This design was run with modified .lib files in place of the original ASAP7 PDK's. Gate delays, capacitances and power were changed (see the excerpt below), so these are not the results of the original ASAP7. The PDK's .lef, .gds and wire RC files are unchanged.

===== src/rtl/fifo_read_ctrl_if.sv =====
// rtl/fifo_read_ctrl_if.sv - read-side FIFO controller bundle: memory read port, output stream, pointers.
interface fifo_read_ctrl_if #(
  parameter int adr_width  = 3,
  parameter int data_width = 8
);
  logic [adr_width:0]    write_adr_gray_sync;
  logic                  mem_read_en;
  logic [adr_width-1:0]  mem_read_adr;
  logic [data_width-1:0] mem_read_data;
  logic                  out_valid;
  logic                  out_ready;
  logic [data_width-1:0] out_data;
  logic [adr_width:0]    read_adr_gray;
  logic                  FIFO_empty;

  modport master (
    input  write_adr_gray_sync,
    input  mem_read_data,
    input  out_ready,
    output mem_read_en,
    output mem_read_adr,
    output out_valid,
    output out_data,
    output read_adr_gray,
    output FIFO_empty
  );

  modport slave (
    output write_adr_gray_sync,
    output mem_read_data,
    output out_ready,
    input  mem_read_en,
    input  mem_read_adr,
    input  out_valid,
    input  out_data,
    input  read_adr_gray,
    input  FIFO_empty
  );
endinterface


===== src/rtl/fifo_read_ctrl.sv =====
// rtl/fifo_read_ctrl.sv - async FIFO read-side controller with first-word fall-through two-entry output buffer.
module fifo_read_ctrl #(
  parameter int depth      = 8,
  parameter int adr_width  = $clog2(depth),
  parameter int data_width = 8
) (
  input  logic             clk,
  input  logic             rst,
  fifo_read_ctrl_if.master bus
);

  typedef enum logic [1:0] {
    S_EMPTY = 2'd0,
    S_ONE   = 2'd1,
    S_TWO   = 2'd2
  } state_t;

  state_t                r_state;
  logic [adr_width:0]    r_rd_bin;
  logic [adr_width:0]    r_rd_gray;
  logic [data_width-1:0] r_main;
  logic [data_width-1:0] r_skid;
  logic                  r_inflight;

  logic                  w_empty;
  logic                  w_pop;
  logic                  w_issue;
  logic [1:0]            w_count;
  logic [1:0]            w_occ_after_pop;
  logic [adr_width:0]    w_rd_bin_next;
  logic [adr_width:0]    w_rd_gray_next;

  assign w_count = r_state;
  assign w_empty = (r_rd_gray == bus.write_adr_gray_sync);
  assign w_pop   = (r_state != S_EMPTY) & bus.out_ready;

  // Counting the in-flight word as occupied keeps the two-entry buffer from overflowing.
  assign w_occ_after_pop = w_count + {1'b0, r_inflight} - {1'b0, w_pop};
  assign w_issue         = !rst & !w_empty & (w_occ_after_pop < 2'd2);

  assign w_rd_bin_next  = r_rd_bin + 1'b1;
  assign w_rd_gray_next = w_rd_bin_next ^ (w_rd_bin_next >> 1);

  assign bus.mem_read_en   = w_issue;
  assign bus.mem_read_adr  = r_rd_bin[adr_width-1:0];
  assign bus.out_valid     = (r_state != S_EMPTY);
  assign bus.out_data      = r_main;
  assign bus.read_adr_gray = r_rd_gray;
  assign bus.FIFO_empty    = w_empty;

  always_ff @(posedge clk) begin
    if (rst) begin
      r_state    <= S_EMPTY;
      r_rd_bin   <= '0;
      r_rd_gray  <= '0;
      r_main     <= '0;
      r_skid     <= '0;
      r_inflight <= 1'b0;
    end else begin
      r_inflight <= w_issue;
      if (w_issue) begin
        r_rd_bin  <= w_rd_bin_next;
        r_rd_gray <= w_rd_gray_next;
      end
      // Returning data lands in the first slot left free once this cycle's pop is applied.
      case (r_state)
        S_EMPTY: begin
          if (r_inflight) begin
            r_main  <= bus.mem_read_data;
            r_state <= S_ONE;
          end
        end
        S_ONE: begin
          if (w_pop) begin
            if (r_inflight) begin
              r_main <= bus.mem_read_data;
            end else begin
              r_state <= S_EMPTY;
            end
          end else if (r_inflight) begin
            r_skid  <= bus.mem_read_data;
            r_state <= S_TWO;
          end
        end
        S_TWO: begin
          if (w_pop) begin
            r_main <= r_skid;
            if (r_inflight) begin
              r_skid <= bus.mem_read_data;
            end else begin
              r_state <= S_ONE;
            end
          end
        end
        default: r_state <= S_EMPTY;
      endcase
    end
  end

endmodule


===== src/flat_wrapper.sv =====
// flat-port wrapper written by rule: the top's interface ports become plain ports
module fifo_read_ctrl_flat 
#(
  parameter int depth      = 8,
  parameter int adr_width  = $clog2(depth),
  parameter int data_width = 8
)
  (clk, rst, bus_write_adr_gray_sync, bus_mem_read_data, bus_out_ready, bus_mem_read_en, bus_mem_read_adr, bus_out_valid, bus_out_data, bus_read_adr_gray, bus_FIFO_empty);
  fifo_read_ctrl_if #(.adr_width(adr_width), .data_width(data_width)) bus_i ();
  input  logic clk;
  input  logic rst;
  input wire logic [$bits(bus_i.write_adr_gray_sync)-1:0] bus_write_adr_gray_sync;
  input wire logic [$bits(bus_i.mem_read_data)-1:0] bus_mem_read_data;
  input wire logic [$bits(bus_i.out_ready)-1:0] bus_out_ready;
  output wire logic [$bits(bus_i.mem_read_en)-1:0] bus_mem_read_en;
  output wire logic [$bits(bus_i.mem_read_adr)-1:0] bus_mem_read_adr;
  output wire logic [$bits(bus_i.out_valid)-1:0] bus_out_valid;
  output wire logic [$bits(bus_i.out_data)-1:0] bus_out_data;
  output wire logic [$bits(bus_i.read_adr_gray)-1:0] bus_read_adr_gray;
  output wire logic [$bits(bus_i.FIFO_empty)-1:0] bus_FIFO_empty;
  assign bus_i.write_adr_gray_sync = bus_write_adr_gray_sync;
  assign bus_i.mem_read_data = bus_mem_read_data;
  assign bus_i.out_ready = bus_out_ready;
  assign bus_mem_read_en = bus_i.mem_read_en;
  assign bus_mem_read_adr = bus_i.mem_read_adr;
  assign bus_out_valid = bus_i.out_valid;
  assign bus_out_data = bus_i.out_data;
  assign bus_read_adr_gray = bus_i.read_adr_gray;
  assign bus_FIFO_empty = bus_i.FIFO_empty;
  fifo_read_ctrl #(.depth(depth), .adr_width(adr_width), .data_width(data_width)) u_core (.clk(clk), .rst(rst), .bus(bus_i));
endmodule

===== config.mk =====
export PLATFORM = asap7
export DESIGN_NAME = fifo_read_ctrl_flat
export DESIGN_NICKNAME = d
export VERILOG_FILES = /design/src/rtl/fifo_read_ctrl_if.sv /design/src/rtl/fifo_read_ctrl.sv /design/src/flat_wrapper.sv
export SDC_FILE = /design/constraint.sdc
export NUM_CORES = 1
export LEC_CHECK = 0
export ABC_CLOCK_PERIOD_IN_PS = 290
export BC_NLDM_LIB_FILES = /design/modified/asap7sc7p5t_AO_RVT_FF_nldm_211120.lib /design/modified/asap7sc7p5t_INVBUF_RVT_FF_nldm_220122.lib /design/modified/asap7sc7p5t_OA_RVT_FF_nldm_211120.lib /design/modified/asap7sc7p5t_SIMPLE_RVT_FF_nldm_211120.lib /design/modified/asap7sc7p5t_SEQ_RVT_FF_nldm_220123.lib
export BUFFER_PORTS_ARGS = -buffer_cell BUFx2_ASAP7_75t_R
export CAP_MARGIN = 10
export CORE_MARGIN = 3
export CORE_UTILIZATION = 40
export CORNER = BC
export CTS_CLUSTER_SIZE = 28
export DETAILED_ROUTE_END_ITERATION = 7
export GPL_TIMING_DRIVEN = 0
export RECOVER_POWER = 50
export SKIP_LAST_GASP = 1
export SYNTH_ARGS = -nofsm -noshare
export SYNTH_HDL_FRONTEND = slang
export SYNTH_SLANG_ARGS = --single-unit
export TNS_END_PERCENT = 10

===== constraint.sdc =====
# times in ps, capacitances in fF
create_clock -name clk -period 290 [get_ports clk]
set_clock_uncertainty 20 [all_clocks]
set_input_delay 14.5 -clock clk [delete_from_list [all_inputs] [get_ports clk]]
set_output_delay 14.5 -clock clk [all_outputs]
set_load 2 [all_outputs]

===== asap7_excerpts/config.mk =====
# Some lines of asap7/config.mk
# A value set with ?= is a default, which the design's own settings replace.
export DONT_USE_CELLS          = *x1p*_ASAP7* *xp*_ASAP7*
export DONT_USE_CELLS          += SDF* ICG*
export IO_PLACER_H             ?= M4
export IO_PLACER_V             ?= M5
export PLACE_DENSITY ?= 0.60
export MIN_ROUTING_LAYER       ?= M2
export MIN_CLK_ROUTING_LAYER   ?= M4
export MAX_ROUTING_LAYER       ?= M7

===== asap7_excerpts/tech.lef =====
# Some lines of asap7/lef/asap7_tech_1x_201209.lef
LAYER M2
  TYPE ROUTING ;
  DIRECTION HORIZONTAL ;
  WIDTH 0.018 ;
  PITCH 0.045 0.036 ;
END M2
LAYER M3
  TYPE ROUTING ;
  DIRECTION VERTICAL ;
  PITCH 0.036 ;
  WIDTH 0.018 ;
END M3
LAYER M4
  TYPE ROUTING ;
  DIRECTION HORIZONTAL ;
  PITCH 0.048 ;
  WIDTH 0.024 ;
END M4
LAYER M5
  TYPE ROUTING ;
  DIRECTION VERTICAL ;
  PITCH 0.048 ;
  WIDTH 0.024 ;
END M5
LAYER M6
  TYPE ROUTING ;
  DIRECTION HORIZONTAL ;
  PITCH 0.064 ;
  WIDTH 0.032 ;
END M6
LAYER M7
  TYPE ROUTING ;
  DIRECTION VERTICAL ;
  PITCH 0.064 ;
  WIDTH 0.032 ;
  TYPE ROUTING ;
  DIRECTION VERTICAL ;
END M7
# Some lines of asap7/lef/asap7sc7p5t_28_R_1x_220121a.lef
SITE asap7sc7p5t
  CLASS CORE ;
  SIZE 0.054 BY 0.270 ;
END asap7sc7p5t

===== asap7_excerpts/setRC.tcl =====
# Some lines of asap7/setRC.tcl
# kohm/um and fF/um, for estimates until the routed wires are extracted.
set_layer_rc -layer M2 -resistance 4.62311E-02 -capacitance 1.84542E-01
set_layer_rc -layer M3 -resistance 3.63251E-02 -capacitance 1.53955E-01
set_layer_rc -layer M4 -resistance 2.03083E-02 -capacitance 1.89434E-01
set_layer_rc -layer M5 -resistance 1.93005E-02 -capacitance 1.71593E-01
set_layer_rc -layer M6 -resistance 1.18619E-02 -capacitance 1.76146E-01
set_layer_rc -layer M7 -resistance 1.25311E-02 -capacitance 1.47030E-01
set_wire_rc -signal -resistance 3.23151E-02 -capacitance 1.73323E-01
set_wire_rc -clock -resistance 5.13971E-02 -capacitance 1.44549E-01

===== asap7_excerpts/modified/cells.lib =====
/* modified .lib (not the original values) */
/* Excerpt of the modified library that the flow read. It holds, for a selection of cell families,
   the type with the most instances after synthesis of the first run. Some cells of the worst setup
   path after synthesis of the first run are included. Some of that path's arcs have their delay
   table, with only the index points near the path's slews and loads. Further tables are examples,
   with their first few index points only. Units and nominal conditions, the same in each file, are
   given once. Other cells, attributes and tables are omitted. */
/* /design/modified/asap7sc7p5t_AO_RVT_FF_nldm_211120.lib (modified) */
library (asap7sc7p5t_AO_RVT_FF_nldm_211120) {
  delay_model : table_lookup;
  capacitive_load_unit (1,ff);
  leakage_power_unit : "1pW";
  time_unit : "1ps";
  voltage_unit : "1V";
  nom_voltage : 0.77;
  lu_table_template (delay_template_7x7_x1) {
    variable_1 : input_net_transition;
    variable_2 : total_output_net_capacitance;
  }
  cell (AO21x1_ASAP7_75t_R) {
    area : 0.08748;
    leakage_power () {
      value : 82.0151;
    }
    pin (Y) {
      direction : output;
      function : "(A1 * A2) + (B)";
      max_capacitance : 46.08;
      timing () {
        related_pin : "A1";
        timing_sense : positive_unate;
        timing_type : combinational;
        cell_fall (delay_template_7x7_x1) {
          index_1 ("10, 20, 40");
          index_2 ("0.72, 1.44");
          values ( \
            "15.5921, 17.753", \
            "18.4396, 20.6182", \
            "22.606, 24.8336" \
          );
        }
      }
    }
    pin (A1) {
      direction : input;
      capacitance : 0.874211;
      rise_capacitance : 0.874211;
      fall_capacitance : 0.862352;
    }
    pin (A2) {
      direction : input;
      capacitance : 0.894184;
      rise_capacitance : 0.894184;
      fall_capacitance : 0.893941;
    }
    pin (B) {
      direction : input;
      capacitance : 0.894593;
      rise_capacitance : 0.883813;
      fall_capacitance : 0.894593;
    }
  }
  cell (AO21x2_ASAP7_75t_R) {
    area : 0.10206;
    pin (Y) {
      direction : output;
      function : "(A1 * A2) + (B)";
      max_capacitance : 92.16;
      timing () {
        related_pin : "A2";
        timing_sense : positive_unate;
        timing_type : combinational;
        cell_rise (delay_template_7x7_x1) {
          index_1 ("10, 20, 40");
          index_2 ("1.44, 2.88");
          values ( \
            "16.4099, 18.8787", \
            "18.9861, 21.4811", \
            "22.712, 25.247" \
          );
        }
      }
    }
    pin (A1) {
      direction : input;
      capacitance : 0.873685;
      rise_capacitance : 0.873685;
      fall_capacitance : 0.864199;
    }
    pin (A2) {
      direction : input;
      capacitance : 0.896137;
      rise_capacitance : 0.89603;
      fall_capacitance : 0.896137;
    }
    pin (B) {
      direction : input;
      capacitance : 0.896494;
      rise_capacitance : 0.886349;
      fall_capacitance : 0.896494;
    }
  }
}
/* /design/modified/asap7sc7p5t_INVBUF_RVT_FF_nldm_220122.lib (modified) */
library (asap7sc7p5t_INVBUF_RVT_FF_nldm_211120) {
  lu_table_template (delay_template_7x7_x1) {
    variable_1 : input_net_transition;
    variable_2 : total_output_net_capacitance;
  }
  cell (BUFx2_ASAP7_75t_R) {
    area : 0.0729;
    leakage_power () {
      value : 116.551;
    }
    pin (Y) {
      direction : output;
      function : "A";
      max_capacitance : 92.16;
    }
    pin (A) {
      direction : input;
      capacitance : 0.663598;
      rise_capacitance : 0.663598;
      fall_capacitance : 0.663212;
    }
  }
  cell (BUFx6f_ASAP7_75t_R) {
    area : 0.1458;
    pin (Y) {
      direction : output;
      function : "A";
      max_capacitance : 184.32;
      timing () {
        related_pin : "A";
        timing_sense : positive_unate;
        timing_type : combinational;
        cell_fall (delay_template_7x7_x1) {
          index_1 ("5, 10, 20, 40, 80");
          index_2 ("2.88, 5.76, 11.52");
          values ( \
            "11.7787, 13.4259, 16.194", \
            "13.4988, 15.1339, 17.9225", \
            "16.605, 18.2655, 21.003", \
            "21.0632, 22.8159, 25.6803", \
            "27.3168, 29.2226, 32.3031" \
          );
        }
      }
    }
    pin (A) {
      direction : input;
      capacitance : 1.53313;
      rise_capacitance : 1.53313;
      fall_capacitance : 1.52906;
    }
  }
  cell (INVx1_ASAP7_75t_R) {
    area : 0.04374;
    leakage_power () {
      value : 28.7023;
    }
    pin (Y) {
      direction : output;
      function : "!A";
      max_capacitance : 46.08;
    }
    pin (A) {
      direction : input;
      capacitance : 0.64953;
      rise_capacitance : 0.649494;
      fall_capacitance : 0.64953;
    }
  }
  cell (INVx3_ASAP7_75t_R) {
    area : 0.0729;
    pin (Y) {
      direction : output;
      function : "!A";
      max_capacitance : 92.16;
      timing () {
        related_pin : "A";
        timing_sense : negative_unate;
        timing_type : combinational;
        cell_rise (delay_template_7x7_x1) {
          index_1 ("10, 20");
          index_2 ("2.88, 5.76");
          values ( \
            "5.86757, 8.06221", \
            "7.67128, 10.5502" \
          );
        }
      }
    }
    pin (A) {
      direction : input;
      capacitance : 1.86148;
      rise_capacitance : 1.86074;
      fall_capacitance : 1.86148;
    }
  }
}
/* /design/modified/asap7sc7p5t_OA_RVT_FF_nldm_211120.lib (modified) */
library (asap7sc7p5t_OA_RVT_FF_nldm_211120) {
  lu_table_template (delay_template_7x7_x1) {
    variable_1 : input_net_transition;
    variable_2 : total_output_net_capacitance;
  }
  power_lut_template (power_template_7x7_x1) {
    variable_1 : input_transition_time;
    variable_2 : total_output_net_capacitance;
  }
  cell (OA211x2_ASAP7_75t_R) {
    area : 0.11664;
    leakage_power () {
      value : 135.14;
    }
    pin (Y) {
      direction : output;
      function : "(A1 * B * C) + (A2 * B * C)";
      max_capacitance : 92.16;
      timing () {
        related_pin : "A1";
        timing_sense : positive_unate;
        timing_type : combinational;
        cell_rise (delay_template_7x7_x1) {
          index_1 ("5, 10, 20");
          index_2 ("1.44, 2.88");
          values ( \
            "12.7769, 14.6807", \
            "13.7139, 15.5546", \
            "15.518, 17.4033" \
          );
        }
      }
      internal_power () {
        related_pin : "C";
        when : "(!A1 * A2 * B)";
        rise_power (power_template_7x7_x1) {
          index_1 ("5, 10");
          index_2 ("1.44, 2.88, 5.76");
          values ( \
            "0.278152, 0.285423, 0.296615", \
            "0.275572, 0.282598, 0.293886" \
          );
        }
      }
    }
    pin (A1) {
      direction : input;
      capacitance : 0.508696;
      rise_capacitance : 0.504441;
      fall_capacitance : 0.508696;
    }
    pin (A2) {
      direction : input;
      capacitance : 0.536194;
      rise_capacitance : 0.535863;
      fall_capacitance : 0.536194;
    }
    pin (B) {
      direction : input;
      capacitance : 0.410796;
      rise_capacitance : 0.410796;
      fall_capacitance : 0.404474;
    }
    pin (C) {
      direction : input;
      capacitance : 0.420425;
      rise_capacitance : 0.420425;
      fall_capacitance : 0.412793;
    }
  }
}
/* /design/modified/asap7sc7p5t_SIMPLE_RVT_FF_nldm_211120.lib (modified) */
library (asap7sc7p5t_SIMPLE_RVT_FF_nldm_250407) {
  lu_table_template (delay_template_7x7) {
    variable_1 : input_net_transition;
    variable_2 : total_output_net_capacitance;
  }
  power_lut_template (power_template_7x7) {
    variable_1 : input_transition_time;
    variable_2 : total_output_net_capacitance;
  }
  cell (AND3x1_ASAP7_75t_R) {
    area : 0.08748;
    cell_leakage_power : 76.7339;
    leakage_power () {
      value : 76.7339;
    }
    pin (Y) {
      direction : output;
      function : "(A * B * C)";
      max_capacitance : 46.08;
      timing () {
        related_pin : "A";
        timing_sense : positive_unate;
        timing_type : combinational;
        cell_rise (delay_template_7x7) {
          index_1 ("5, 10, 20");
          index_2 ("0.72, 1.44, 2.88");
          values ( \
            "11.7051, 13.6075, 16.8559", \
            "12.6383, 14.5301, 17.7735", \
            "14.488, 16.3897, 19.6434" \
          );
        }
      }
    }
    pin (A) {
      direction : input;
      capacitance : 0.699055;
      rise_capacitance : 0.698092;
      fall_capacitance : 0.699055;
    }
    pin (B) {
      direction : input;
      capacitance : 0.655318;
      rise_capacitance : 0.655318;
      fall_capacitance : 0.643365;
    }
    pin (C) {
      direction : input;
      capacitance : 0.690596;
      rise_capacitance : 0.690596;
      fall_capacitance : 0.677821;
    }
  }
  cell (NAND2x1_ASAP7_75t_R) {
    area : 0.08748;
    cell_leakage_power : 105.883;
    leakage_power () {
      value : 105.883;
    }
    pin (Y) {
      direction : output;
      function : "(!A) + (!B)";
      max_capacitance : 46.08;
      timing () {
        related_pin : "A";
        timing_sense : negative_unate;
        timing_type : combinational;
        cell_rise (delay_template_7x7) {
          index_1 ("5, 10");
          index_2 ("0.72, 1.44");
          values ( \
            "5.04071, 6.34218", \
            "6.10609, 7.41533" \
          );
        }
      }
      internal_power () {
        related_pin : "B";
        rise_power (power_template_7x7) {
          index_1 ("5, 10");
          index_2 ("0.72, 1.44");
          values ( \
            "0.183884, 0.201045", \
            "0.167713, 0.182602" \
          );
        }
      }
    }
    pin (A) {
      direction : input;
      capacitance : 1.53215;
      rise_capacitance : 1.53215;
      fall_capacitance : 1.48434;
    }
    pin (B) {
      direction : input;
      capacitance : 1.53438;
      rise_capacitance : 1.53209;
      fall_capacitance : 1.53438;
    }
  }
  cell (NOR2x1_ASAP7_75t_R) {
    area : 0.08748;
    cell_leakage_power : 45.8729;
    leakage_power () {
      value : 45.8729;
    }
    pin (Y) {
      direction : output;
      function : "(!A * !B)";
      max_capacitance : 46.08;
      timing () {
        related_pin : "A";
        timing_sense : negative_unate;
        timing_type : combinational;
        cell_rise (delay_template_7x7) {
          index_1 ("5, 10");
          index_2 ("0.72, 1.44");
          values ( \
            "5.21697, 6.66946", \
            "6.15405, 7.6529" \
          );
        }
      }
    }
    pin (A) {
      direction : input;
      capacitance : 1.547;
      rise_capacitance : 1.4949;
      fall_capacitance : 1.547;
    }
    pin (B) {
      direction : input;
      capacitance : 1.56795;
      rise_capacitance : 1.56795;
      fall_capacitance : 1.56517;
    }
  }
  cell (OR3x1_ASAP7_75t_R) {
    area : 0.08748;
    cell_leakage_power : 101.201;
    leakage_power () {
      value : 101.201;
    }
    pin (Y) {
      direction : output;
      function : "(A) + (B) + (C)";
      max_capacitance : 46.08;
      timing () {
        related_pin : "B";
        timing_sense : positive_unate;
        timing_type : combinational;
        cell_fall (delay_template_7x7) {
          index_1 ("5, 10, 20");
          index_2 ("0.72, 1.44, 2.88");
          values ( \
            "21.1386, 23.9595, 28.6437", \
            "22.3023, 25.1159, 29.7943", \
            "24.7223, 27.5336, 32.222" \
          );
        }
      }
    }
    pin (A) {
      direction : input;
      capacitance : 0.895562;
      rise_capacitance : 0.895562;
      fall_capacitance : 0.89388;
    }
    pin (B) {
      direction : input;
      capacitance : 0.840066;
      rise_capacitance : 0.824;
      fall_capacitance : 0.840066;
    }
    pin (C) {
      direction : input;
      capacitance : 0.885387;
      rise_capacitance : 0.867433;
      fall_capacitance : 0.885387;
    }
  }
  cell (OR4x1_ASAP7_75t_R) {
    area : 0.10206;
    pin (Y) {
      direction : output;
      function : "(A) + (B) + (C) + (D)";
      max_capacitance : 46.08;
      timing () {
        related_pin : "D";
        timing_sense : positive_unate;
        timing_type : combinational;
        cell_fall (delay_template_7x7) {
          index_1 ("5, 10");
          index_2 ("2.88, 5.76, 11.52");
          values ( \
            "36.3683, 45.0843, 60.614", \
            "37.235, 45.9502, 61.4792" \
          );
        }
      }
    }
    pin (A) {
      direction : input;
      capacitance : 0.899994;
      rise_capacitance : 0.899994;
      fall_capacitance : 0.897871;
    }
    pin (B) {
      direction : input;
      capacitance : 0.840694;
      rise_capacitance : 0.824937;
      fall_capacitance : 0.840694;
    }
    pin (C) {
      direction : input;
      capacitance : 0.838898;
      rise_capacitance : 0.821542;
      fall_capacitance : 0.838898;
    }
    pin (D) {
      direction : input;
      capacitance : 0.863707;
      rise_capacitance : 0.844838;
      fall_capacitance : 0.863707;
    }
  }
  cell (XOR2x2_ASAP7_75t_R) {
    area : 0.16038;
    cell_leakage_power : 193.996;
    leakage_power () {
      value : 193.996;
    }
    pin (Y) {
      direction : output;
      function : "(A * !B) + (!A * B)";
      max_capacitance : 92.16;
      timing () {
        related_pin : "A";
        timing_sense : non_unate;
        timing_type : combinational;
        cell_rise (delay_template_7x7) {
          index_1 ("5, 10");
          index_2 ("1.44, 2.88");
          values ( \
            "21.3585, 23.7489", \
            "22.7152, 25.1094" \
          );
        }
      }
    }
    pin (A) {
      direction : input;
      capacitance : 1.31449;
      rise_capacitance : 1.21271;
      fall_capacitance : 1.31449;
    }
    pin (B) {
      direction : input;
      capacitance : 1.4279;
      rise_capacitance : 1.4279;
      fall_capacitance : 1.41926;
    }
  }
}
/* /design/modified/asap7sc7p5t_SEQ_RVT_FF_nldm_220123.lib (modified) */
library (asap7sc7p5t_SEQ_RVT_FF_nldm_220123) {
  lu_table_template (delay_template_7x7) {
    variable_1 : input_net_transition;
    variable_2 : total_output_net_capacitance;
  }
  power_lut_template (passive_power_template_7x1) {
    variable_1 : input_transition_time;
  }
  cell (DFFHQNx1_ASAP7_75t_R) {
    area : 0.2916;
    leakage_power () {
      value : 111.517;
    }
    pin (QN) {
      direction : output;
      function : "IQN";
      max_capacitance : 46.08;
      timing () {
        related_pin : "CLK";
        timing_sense : non_unate;
        timing_type : rising_edge;
        cell_fall (delay_template_7x7) {
          index_1 ("5, 10, 20");
          index_2 ("1.44, 2.88");
          values ( \
            "25.4102, 29.5115", \
            "26.4951, 30.5974", \
            "28.4235, 32.5215" \
          );
        }
      }
    }
    pin (CLK) {
      direction : input;
      capacitance : 0.662953;
      rise_capacitance : 0.65716;
      fall_capacitance : 0.662953;
      internal_power () {
        when : "(!D * !QN)";
        fall_power (passive_power_template_7x1) {
          index_1 ("5, 10");
          values ( \
            "0.715339, 0.709565" \
          );
        }
      }
    }
    pin (D) {
      direction : input;
      capacitance : 0.789114;
      rise_capacitance : 0.789114;
      fall_capacitance : 0.786455;
    }
    ff (IQN,IQNN) {
      clocked_on : "CLK";
      next_state : "!D";
    }
  }
}

The following results are with the modified .lib, not the original.
; After elaboration in Yosys (flattened, before gate mapping)
; Cells that the tools add are included.
[totals]
romBits = 0
latchBits = 0
output_inout_bits = 18
register_bits = 27
ram_bits = 0
wordCells = 48
inputBits = 15
mem_count = 0
[op_classes]
mul = 0
reduce_logical = 9
eq_ne = 10
shifts = 0
n_div = 0
bitwise_logic = 4
add_sub_neg = 3
n_lt_le_gt_ge = 1
n_mux = 15
[op_table]
columns = operator, count
row1 = 8-bit two-way mux, 6
row2 = 8-bit one-hot mux with 3 select lines, 1
row3 = 8-bit one-hot mux with 2 select lines, 1
row4 = 2-bit two-way mux, 6
row5 = "2-bit by 1-bit != test with 1-bit output, second input constant", 3
row6 = 2-bit one-hot mux with 3 select lines, 1
row7 = 3-bit AND reduction, 2
row8 = 5-bit AND reduction, 1
row9 = "4-bit by 1-bit adder with 4-bit output, second input constant", 1
row10 = 4-bit equality test, 1
row11 = "2-bit != test, second input constant", 2
row12 = 2-bit nonzero test, 2
row13 = 4-bit by 3-bit XOR with 4-bit output, 1
row14 = 1-bit AND, 3
row15 = "3-bit by 1-bit != test with 1-bit output, second input constant", 1
row16 = "3-bit != test, second input constant", 1
row17 = 3-bit nonzero test, 1
row18 = 2-bit by 1-bit adder with 2-bit output, 1
row19 = "2-bit by 1-bit equality test with 1-bit output, second input constant", 1
row20 = "2-bit equality test, second input constant", 1
row21 = 1-bit logical NOT, 2
row22 = 2-bit logical NOT, 1
row23 = "2-bit < comparator, second input constant", 1
row24 = 2-bit by 1-bit subtractor with 2-bit output, 1

; Logic depth before layout (Yosys ltp)
; Gate-level depths: netlist of the first run.
[depth]
word_depth = 5
mapped_depth = 7
ltp_nobuf = 5

; Worst setup path before layout of the first run
; Ideal clock, no wire load.
[synth_timing]
path_type = reg-to-reg
from = reg u_core.r_state[0]
to = reg u_core.r_rd_gray[0] (netlist: u_core.bus.read_adr_gray[0])
path_buffers = 2
arrival_ps = 162.2
t_required_ps = 259.3
stages_incl_launch_ff = 8
setup_time_ps = 10.7
synth_period_minus_slack_ps = 192.9
setup_slack_ps = 97.1
cell_sequence = DFFHQNx1 > BUFx6f > OR3x1 > AO21x1 > OR4x1 > BUFx6f > INVx3 > AO21x2
[synth_via]
elab_chain_cells = 5
elab_cells_between_ends = 6
cone_classes = add/sub (2) / order compare (1) / bitwise (2) / reduce/logical (1)
[synth_lines]
columns = element, line
row1 = start: declaration, fifo_read_ctrl.sv:18  ; state_t r_state;
row2 = start signal: assignment, fifo_read_ctrl.sv:53  ; r_state <= S_EMPTY;
row3 = start signal: assignment, fifo_read_ctrl.sv:70  ; r_state <= S_ONE;
row4 = start signal: assignment, fifo_read_ctrl.sv:78  ; r_state <= S_EMPTY;
row5 = branches (longest 2 deep; another with 2-bit by 1-bit adder with 2-bit output), --
row6 = 2-bit by 1-bit subtractor with 2-bit output *, fifo_read_ctrl.sv:38  ; assign w_occ_after_pop = w_count + {1'b0, r_inflight} - {1'b0, w_pop};
row7 = 2-bit < comparator *, fifo_read_ctrl.sv:39  ; assign w_issue = !rst & !w_empty & (w_occ_after_pop < 2'd2);
row8 = 1-bit AND *, fifo_read_ctrl.sv:39
row9 = net bus_mem_read_en, flat_wrapper.sv:15  ; output wire logic [$bits(bus_i.mem_read_en)-1:0] bus_mem_read_en;
row10 = end signal: assignment, fifo_read_ctrl.sv:63  ; r_rd_gray <= w_rd_gray_next;
row11 = end: declaration, fifo_read_ctrl.sv:20  ; logic [adr_width:0] r_rd_gray;
; Mark *: on every way through the listed nets, which the timed path passes.
; A chain may end at the register's enable or synchronous reset.

; Final worst setup path of the first run
[layout_timing]
from = reg u_core.r_state[0]
to = out bus_mem_read_en
[layout_via]
elab_chain_cells = 5
elab_cells_between_ends = 6
cone_classes = add/sub (2) / order compare (1) / bitwise (2) / reduce/logical (1)
[layout_lines]
columns = element, line
row1 = branches (longest 2 deep; another with 2-bit by 1-bit adder with 2-bit output), --
row2 = 2-bit by 1-bit subtractor with 2-bit output *, fifo_read_ctrl.sv:38
row3 = 2-bit < comparator *, fifo_read_ctrl.sv:39
row4 = 1-bit AND *, fifo_read_ctrl.sv:39
row5 = end: declaration, flat_wrapper.sv:15
; Every way passes the cells marked *.

; The excerpt's cells in the synthesized netlist of the first run
[synth_cells_by_type]
columns = lib_cell, count, total_area_um2
row1 = DFFHQNx1, 26, 7.582
row2 = OA211x2, 20, 2.333
row3 = INVx1, 20, 0.875
row4 = NAND2x1, 17, 1.487
row5 = NOR2x1, 10, 0.875
row6 = XOR2x2, 4, 0.642
row7 = AND3x1, 4, 0.350
row8 = OR3x1, 4, 0.350
row9 = BUFx2, 4, 0.292
row10 = BUFx6f, 3, 0.437
row11 = AO21x1, 3, 0.262
row12 = AO21x2, 2, 0.204
row13 = OR4x1, 1, 0.102
row14 = INVx3, 1, 0.073
row15 = types not in the excerpt (9), 28, 2.931
row16 = all cells, 147, 18.794

; Slew, load and delay along the worst setup path after synthesis of the first run
; Ideal clock, no wire load.
[synth_launch]
path_type = reg-to-reg
launch_clock_arrival_ps = 0.0
[synth_path_arcs]
columns = lib_cell, arc, edge_in_out, in_slew_ps, load_fF, arc_delay_ps
row1 = DFFHQNx1, CLK -> QN, rise -> fall, 0.0, 1.53, 24.6
row2 = BUFx6f, A -> Y, fall -> fall, 12.6, 7.44, 16.8
row3 = OR3x1, B -> Y, fall -> fall, 9.9, 0.86, 22.8
row4 = AO21x1, A1 -> Y, fall -> fall, 10.2, 0.86, 16.1
row5 = OR4x1, D -> Y, fall -> fall, 7.8, 3.26, 38.0
row6 = BUFx6f, A -> Y, fall -> fall, 24.8, 8.81, 20.8
row7 = INVx3, A -> Y, fall -> rise, 11.5, 4.92, 7.8
row8 = AO21x2, A2 -> Y, rise -> rise, 10.2, 0.79, 15.4
[synth_capture]
arrival_ps = 162.2
t_required_ps = 259.3
setup_slack_ps = 97.1

The following results are with the modified .lib, not the original.
==> impl_metrics.yaml, run 1 <==
logic_synthesis:
  ys_seq_area_share_pct: 40.3
  syn_inst: 147
  synthTopCellsByArea: "DFFHQNx1 (40%), OA211x2 (12%), NAND2x1 (7.9%), OA21x2 (7.1%), INVx1 (4.7%)"
  syn_area_per_cell_um2: 0.128
  synth_top_area_cell: "DFFHQNx1"
  synth_compound_gate_area_share_pct: 25.8
  yosys.area_share.simple_pct: 19.8
  yosys.cell_types.count: 23
  ys_ff_latch: 26
  synth-xor-area-share_pct: 4.27
  netlist_area_um2: 18.8
  synth_fa_ha_area_share_pct: 0
  ys_warn_count: 1
  synth_comb_area_leader: "compound AO/OA/AOI/OAI gates"
  yosysTopAreaCellShare_pct: 40.3
  synth_nets: 162
cts:
  clockRootBuffer: "BUFx2"
  insertion_delay_ps: 42
  cts_setup_buffers: 0
  cts_sinks: 26
  clk_path_buf_depth: 2
  cts_tree: "built"
  path_clk_slew_ps: 39
  htree_levels: 1
  post_cts_resized: 0
  cts_buffers: 3
place:
  io_buffer_count: 31
  place_congestion: 0.482
  hpwl_um: 334
global_routing:
  grt_pass1_vias: 1488
  grt_usage_pct: 3.25
  overflow: 0
  grt_first_pass_wirelength_um: 687
  grt_max_degree: 16
timing:
  tns_ps: 0
  setup_viol: 0
  min_period_over_period_pct: 89.4
  slew_viol_final: 0
  hold_ws_ps: 4.67
  rsz0062_at_grt: "no"
  max_freq_mhz: 3860
  tightest_slew_ps: 55.6
  max-slew-margin-rel_pct: 82.6
  hold_viol: 0
  min_period_ps: 259
setup_path:
  critPathLaunchType: "register"
  setup.worst_path.end: "bus_mem_read_en"
  max_stage_delay_ps: 39
  end_kind: "output pin"
  r2r_cells: 7
  r2r_end: "u_core.r_rd_bin[3]"
  ff2ff_setup_slack_ps: 77
  crit_slowest_cell: "OR4x1"
  critPathKind: "reg2out"
  crit_start: "u_core.r_state[0]"
  critPathRequiredTime_ps: 256
  worst_path_most_repeated_cell: "BUFx2"
  critPathMaxFanout: 10
  arrival_ps: 225
  rr_startpoint: "u_core.r_state[0]"
  path_cells: "BUFx2 > OR3x1 > AO21x1 > OR4x1 > BUFx6f > INVx3 > BUFx2"
outcome:
  status: "finished clean"
flow_run:
  maxCapViolCount: 0
floorplanning:
  die_w_um: 12.9
  die_y_um: 12.9
  rows: 24
  coreArea_um2: 44.1
  ios: 33
  initial_core_util_pct: 42.6
  dieArea_um2: 165
detailed_routing:
  drtPass1Iterations: 3
  wl_per_cell_um: 1.66
  ant_nets: 0
  drc_errors: 0
  routed_wl_um: 444
  viasPerCell: 5.64
  num_vias: 1512
  drt_iter0_markers: 35
finish:
  finish.utilization_pct: 57.7
  final_net_count: 236
  drive_above_1_share_pct: 57.7
  diodes: 0
  areaGrowthSynthToFinish_pct: 35.4
power:
  powerDensity_mw_per_mm2: 12700
  max-vdd-ir-drop_uv: 3060
  power_leakage_nw: 17.9
hold_path:
  hp-start: "bus_out_ready"
  min_path_type: "in2reg"
Yosys cell counts:
master / count
AO22x1: 1
OA21x2: 13
OR2x2: 1
AND3x1: 4
AOI21x1: 2
AO21x1: 3
OAI21x1: 3
OA211x2: 20
AO21x2: 2
NAND2x1: 17
OR3x1: 4
NOR2x1: 10
BUFx6f: 3
BUFx2: 4
INVx1: 20
XOR2x2: 4
DFFHQNx1: 26
AND2x2: 3
AND4x1: 2
OR4x1: 1
XNOR2x2: 1
INVx3: 1
BUFx3: 2
flip-flops by register name (all words and copies together), names as in the netlist:
signal                    flops
u_core.bus.out_data           8
u_core.r_skid                 8
u_core.r_rd_bin               4
u_core.bus.read_adr_gray      3
u_core.r_state                2
u_core.r_inflight             1
repair_timing:
| item | CTS | global route |
|---|---|---|
| hold buffers | 35 | 3 |
| endpoints found under the setup margin | 0 | 0 |
| hold endpoints to repair | 23 | 3 |
how the worst min path moves through the flow:
stage	endpoint	cells past startpoint
floorplan	u_core.r_rd_bin[3]	1
global placement	u_core.r_rd_bin[3]	2
detailed placement	u_core.r_rd_bin[3]	2
CTS	u_core.bus.out_data[2]	5
global route	u_core.r_state[0]	5
finish	u_core.r_state[0]	5
cells in the final DEF (no fill, tap or decap), drive strengths merged:
master  Yosys  final
AND2        3      3
AND3        4      4
AND4        2      2
AO21        5      5
AO22        1      1
AOI21       2      2
BUF         9     81
DFFHQN     26     26
INV        21     22
NAND2      17     17
NOR2       10     10
OA21       13     13
OA211      20     20
OAI21       3      3
OR2         1      1
OR3         4      4
OR4         1      1
XNOR2       1      1
XOR2        4      4
metrics by stage:
stage,power (mW),std cells,setup slack (ps),instance area [um2]
6_report,0.323,268,30.7,25.4
5_1_grt,0.335,268,22.6,25.4
4_1_cts,0.326,265,37.1,25.3
3_5_place_dp,0.247,226,86.8,22.5
3_3_place_gp,0.246,226,86.2,22.5
2_1_floorplan,0.225,147,97.1,18.8
report_power, final:
group          total, mW  internal (mW)  switching [mW]  leakage (nW)
clock network     0.0709         0.0178          0.0532         0.232
registers          0.158          0.147          0.0107          3.13
logic             0.0948         0.0523          0.0425          14.6
metal layers:
metal  part of all wire [%]  up-vias  GRT usage (%)  routed length [um]
M7                        0        -              0                   0
M6                        0        0              0                   0
M5                      9.0        0           1.88                  40
M4                       10       31           2.02                  45
M3                       45       74           6.07                 198
M2                       36      772           6.01                 160
M1                        -      635              -                   -
worst max-delay path: cells and delay by family, from the launching register on:
kind,cells,cell delay (ps)
buffers and inverters,4,69
and+or+nand+nor,2,66
DFF,1,29
AOI/OAI and AO/OA,1,17
layout make-up:
class,count,area (um2)
Inverter,21,0.948
Multi-Input combinational cell,91,9.36
Fill cell,250,18.6
Clock buffer,3,0.219
Tap cell,48,1.40
Clock inverter,1,0.0875
Sequential cell,26,7.58
Buffer,9,0.816
Timing Repair Buffer,69,5.03
logic make-up after synthesis:
family,Yosys count
simple gates,42
flops,26
buf+inv,30
compound gates,44
xor+xnor,5
Power figures use the tool's default switching activity.
==> run 2: changes to the inputs <==
--- a/config.mk
+++ b/config.mk
@@ -9,12 +9,15 @@
 export BC_NLDM_LIB_FILES = /design/modified/asap7sc7p5t_AO_RVT_FF_nldm_211120.lib /design/modified/asap7sc7p5t_INVBUF_RVT_FF_nldm_220122.lib /design/modified/asap7sc7p5t_OA_RVT_FF_nldm_211120.lib /design/modified/asap7sc7p5t_SIMPLE_RVT_FF_nldm_211120.lib /design/modified/asap7sc7p5t_SEQ_RVT_FF_nldm_220123.lib
 export BUFFER_PORTS_ARGS = -buffer_cell BUFx2_ASAP7_75t_R
 export CAP_MARGIN = 10
+export CELL_PAD_IN_SITES_DETAIL_PLACEMENT = 2
+export CELL_PAD_IN_SITES_GLOBAL_PLACEMENT = 2
 export CORE_MARGIN = 3
-export CORE_UTILIZATION = 40
+export CORE_UTILIZATION = 37
 export CORNER = BC
 export CTS_CLUSTER_SIZE = 28
 export DETAILED_ROUTE_END_ITERATION = 7
 export GPL_TIMING_DRIVEN = 0
+export PLACE_DENSITY_LB_ADDON = 0.1
 export RECOVER_POWER = 50
 export SKIP_LAST_GASP = 1
 export SYNTH_ARGS = -nofsm -noshare
The following results are with the modified .lib, not the original.
==> run 2 against run 1 <==
Cell area shrank 2.2%. Final cell count decreased by 2.2%. Setup slack improved by 0.35 ps. Wire length increased by 15%. Clock power fell by 5.6%. Sequential power hardly changed. Sequential cell count is the same. Count of clock-buffer cells in the layout did not move. Utilization decreased by 5.6 points. Register-to-register slack is essentially flat. Critical path type unchanged. Largest cell class unchanged. Largest power group unchanged.
==> impl_metrics.yaml, run 2 (synthesis results as in run 1) <==
finish:
  final_net_count: 228
  layout.cells.most_common_list: "BUFx2 (70), DFFHQNx1 (26), INVx1 (20), OA211x2 (20), NAND2x1 (17)"
  multi_input_area_um2: 9.36
  finish.utilization_pct: 52.1
  drive_above_1_share_pct: 56.1
  diodes: 0
  instances_no_fill: 262
  final_common_cell: "BUFx2"
  fillers: 353
  seq_area_um2: 7.58
  areaGrowthSynthToFinish_pct: 32.4
timing:
  min_period_ps: 259
  rsz0062_at_grt: "no"
  max_freq_mhz: 3860
  tns_ps: 0
  min_period_over_period_pct: 89.3
  max-slew-margin-rel_pct: 82.7
  hold_viol: 0
  setup_viol: 0
  slew_viol_final: 0
  tightest_slew_ps: 55.5
floorplanning:
  die_y_um: 13.1
  die_w_um: 13.1
  ios: 33
  coreArea_um2: 47.7
  dieArea_um2: 172
  initial_core_util_pct: 39.4
  rows: 25
hold_path:
  hp-start: "bus_mem_read_data[5]"
  min_path_type: "in2reg"
place:
  hpwl_um: 383
  io_buffer_count: 31
  place_congestion: 0.499
  place_inst: 228
setup_path:
  arrival_ps: 224
  critPathLaunchType: "register"
  critPathKind: "reg2out"
  end_kind: "output pin"
  critPathRequiredTime_ps: 256
  rr_startpoint: "u_core.r_state[0]"
  crit_start: "u_core.r_state[0]"
  critPathMaxFanout: 10
power:
  powerDensity_mw_per_mm2: 12800
  switching_share_pct: 32.7
  p_seq_share_pct: 49.6
  max-vdd-ir-drop_uv: 2950
  internal_power_mw: 0.214
  p_clk_share_pct: 21.1
  switching_power_mw: 0.104
  combinationalPowerShare_pct: 29.3
  power_leakage_nw: 17.4
global_routing:
  grt_usage_pct: 3.52
  grt_first_pass_wirelength_um: 797
  grt_pass1_vias: 1591
  overflow: 0
  grt_max_degree: 15
cts:
  cts_tree: "built"
  cts_buffers: 3
  clockRootBuffer: "BUFx2"
  htree_levels: 1
  cts_setup_buffers: 0
  cts_sinks: 26
  ctsHoldBuffers: 30
  insertion_delay_ps: 41
  path_clk_slew_ps: 40
  post_cts_resized: 0
  clk_path_buf_depth: 2
detailed_routing:
  wl_per_cell_um: 1.95
  wl_m4_um: 53
  routed_wl_um: 512
  wl_m3_um: 247
  ant_nets: 0
  drc_errors: 0
  viasPerCell: 5.71
  drtPass1Iterations: 2
  num_vias: 1495
  wl_m2_um: 189
  drt_iter0_markers: 49
outcome:
  status: "finished clean"
flow_run:
  maxCapViolCount: 0
run 2: cell count changes in the layout (fill, tap and decap cells not counted):
cell   delta
BUFx2     -8
INVx2     +1
INVx4     -1
run 2: power by group through the flow:
| stage | registers (mW) | clock network [mW] | logic [mW] |
|---|---|---|---|
| after global placement | 0.162 | 0 | 0.0845 |
| final | 0.158 | 0.0669 | 0.0932 |
| after CTS | 0.158 | 0.0675 | 0.0952 |
| after floorplan | 0.162 | 0 | 0.0638 |
| after global routing | 0.159 | 0.0716 | 0.0979 |
| after detailed placement | 0.163 | 0 | 0.0857 |
run 2: final timing paths:
kind | end | slack, ps | depth (start not counted)
max | bus_mem_read_en | 31 | 7
min | u_core.bus.out_data[5] | 2 | 5
max reg2reg | u_core.bus.out_data[7] | 76 | 7
min reg2reg | u_core.bus.out_data[5] | 18 | 2
run 2: cell type report:
class	instances	area share [%]
inverters	21	3.81
flip-flops and latches	26	30.5
clock inverters	1	0.234
multi-input cells	91	37.6
plain buffers	9	3.28
well taps	50	5.86
repair buffers	61	17.9
clock buffers	3	0.879
run 2: critical path: stages, from the launching register on:
cell and delay, ps:
DFFHQNx1 28, BUFx2 24, OR3x1 27, AO21x1 17
OR4x1 39, BUFx6f 22, INVx3 8, BUFx2 16
run 2: layer usage:
layer  global-route usage [%]  share of wire (%)
M7                          0                  0
M2                       6.43                 37
M3                       7.26                 48
M4                       2.29                 10
M5                       1.05                4.1
M6                          0                  0
run 2: through the flow:
step	worst slack, ps	hold WS (ps)	area, um2	power (mW)
floorplan	97.1	-8.01	18.8	0.225
global placement	85.3	8.45	22.5	0.247
detailed placement	84.6	8.18	22.5	0.248
CTS	37.1	1.66	25.0	0.321
global route	23.5	1.32	24.9	0.328
finish	31.0	2.31	24.9	0.318
==> run 3: changes to the inputs <==
--- a/config.mk
+++ b/config.mk
@@ -16,7 +16,7 @@
 export CORNER = BC
 export CTS_CLUSTER_SIZE = 28
 export DETAILED_ROUTE_END_ITERATION = 7
-export GPL_TIMING_DRIVEN = 0
+export GPL_TIMING_DRIVEN = 1
 export PLACE_DENSITY_LB_ADDON = 0.1
 export RECOVER_POWER = 50
 export SKIP_LAST_GASP = 1
The following results are with the modified .lib, not the original.
==> run 3 against run 2 <==
First-iteration DRC count fell by 71%. Utilization decreased by 1.0 points. Register-to-register slack worse by 24 ps. Total power increased by 0.36%. Via count decreased by 2.7%. Cell area down 2.0%. Die area is the same. Combinational power fell by 5.6%.
==> impl_metrics.yaml, run 3 (synthesis results as in run 1) <==
finish:
  layout.cells.most_common_list: "BUFx2 (68), DFFHQNx1 (26), INVx1 (20), OA211x2 (20), NAND2x1 (17)"
  areaGrowthSynthToFinish_pct: 29.8
  fillers: 343
  diodes: 0
  final_common_cell: "BUFx2"
  final_net_count: 223
  drive_above_1_share_pct: 55.1
global_routing:
  grt_usage_pct: 3.35
  overflow: 0
  grt_first_pass_wirelength_um: 772
  grt_max_degree: 25
  grt_pass1_vias: 1520
timing:
  slew_viol_final: 0
  hold_viol: 0
  setup_viol: 0
  max_freq_mhz: 3740
  rsz0062_at_grt: "no"
  max-slew-margin-rel_pct: 62.3
  setup_ws_ps: 22.6
  min_period_ps: 267
  min_period_over_period_pct: 92.2
  tightest_slew_ps: 121
  tns_ps: 0
power:
  powerDensity_mw_per_mm2: 13100
  power_leakage_nw: 16.7
  max-vdd-ir-drop_uv: 2790
cts:
  cts_sinks: 26
  htree_levels: 1
  cts_buffers: 3
  cts_setup_buffers: 0
  clk_path_buf_depth: 2
  ctsHoldBuffers: 30
  insertion_delay_ps: 43
  path_clk_slew_ps: 44
  post_cts_resized: 0
  clockRootBuffer: "BUFx2"
  cts_tree: "built"
detailed_routing:
  routed_wl_um: 484
  viasPerCell: 5.66
  drc_errors: 0
  num_vias: 1454
  ant_nets: 0
  drt_iter0_markers: 14
  drtPass1Iterations: 2
  wl_per_cell_um: 1.88
setup_path:
  max_stage_delay_ps: 61
  arrival_ps: 233
  critPathRequiredTime_ps: 256
  critPathMaxFanout: 12
  end_kind: "output pin"
  r2r_cells: 6
  path_cells: "OR3x1 > AO21x1 > OR4x1 > INVx3 > BUFx2"
  critPathLaunchType: "register"
  crit_slowest_cell: "OR4x1"
  rr_startpoint: "u_core.r_state[0]"
  crit_family: "simple AND/OR/NAND/NOR gates"
  critPathKind: "reg2out"
  path_buf_inv: 2
  r2r_end: "u_core.r_rd_bin[3]"
  ff2ff_setup_slack_ps: 52
hold_path:
  hp-start: "bus_mem_read_data[0]"
  hold_depth: 5
  min_to: "u_core.bus.out_data[0]"
  min_path_type: "in2reg"
place:
  io_buffer_count: 32
  hpwl_um: 351
  dpl_worst_slack_ps: 64.5
  place_congestion: 0.491
floorplanning:
  coreArea_um2: 47.7
  initial_core_util_pct: 39.4
  die_y_um: 13.1
  dieArea_um2: 172
  rows: 25
  ios: 33
  die_w_um: 13.1
flow_run:
  maxCapViolCount: 0
outcome:
  status: "finished clean"
run 3: changes by cell type in the layout (fill, tap and decap cells not counted):
cell,before,now
BUFx2,70,68
BUFx6f,2,0
BUFx3,1,0
INVx2,1,0
INVx4,0,1
run 3: worst reg2reg max path, stage delays in order, from the launching register on:
cell and delay (ps):
DFFHQNx1 46, OR3x1 29, AO21x1 16, OR4x1 61, OR3x1 39, AOI21x1 9
BUFx2 14
run 3: area by class of cell:
| cell class | count | area, um2 | share of cell area (%) |
|---|---|---|---|
| inverters | 21 | 0.948 | 3.89 |
| multi-input cells | 91 | 9.36 | 38.4 |
| well taps | 50 | 1.46 | 5.98 |
| flip-flops and latches | 26 | 7.58 | 31.1 |
| repair buffers | 65 | 4.74 | 19.4 |
| clock inverters | 1 | 0.0875 | 0.359 |
| clock buffers | 3 | 0.219 | 0.897 |
run 3: power breakdown:
| group | leakage, nW | internal, mW | switching, mW |
|---|---|---|---|
| Clock | 0.232 | 0.0178 | 0.0538 |
| Combinational | 13.4 | 0.0476 | 0.0403 |
| Sequential | 3.13 | 0.147 | 0.0124 |
| Total | 16.7 | 0.212 | 0.106 |
run 3: per-layer routing:
layer	vias up	routed length (um)	track usage, %
M7	-	0	0
M3	48	230	6.51
M2	779	178	6.39
M4	18	56	2.43
M5	0	18	1.01
M1	609	-	-
M6	0	0	0
run 3: how the worst max path moves through the flow:
stage                            from                     endpoint  slack (ps)  depth (start not counted)
finish              u_core.r_state[0]              bus_mem_read_en          23                          5
global route        u_core.r_state[0]              bus_mem_read_en          15                          5
CTS                 u_core.r_state[0]              bus_mem_read_en          23                          5
detailed placement  u_core.r_state[0]  u_core.bus.read_adr_gray[1]          64                          5
global placement    u_core.r_state[0]           u_core.r_rd_bin[3]          67                          5
floorplan           u_core.r_state[0]  u_core.bus.read_adr_gray[0]          97                          7
run 3: through the flow:
| stage | util (%) | total power, mW | cells | instance area, um2 | hold WS (ps) |
|---|---|---|---|---|---|
| 6_report | 51.1 | 0.319 | 257 | 24.4 | 0.354 |
| 3_3_place_gp | 45.4 | 0.241 | 220 | 21.7 | 8.62 |
| 3_5_place_dp | 45.4 | 0.242 | 220 | 21.7 | 8.89 |
| 2_1_floorplan | - | 0.225 | 147 | 18.8 | -8.01 |
| 5_1_grt | 51.1 | 0.329 | 257 | 24.4 | 0.239 |
| 4_1_cts | 50.6 | 0.319 | 254 | 24.2 | 0.451 |
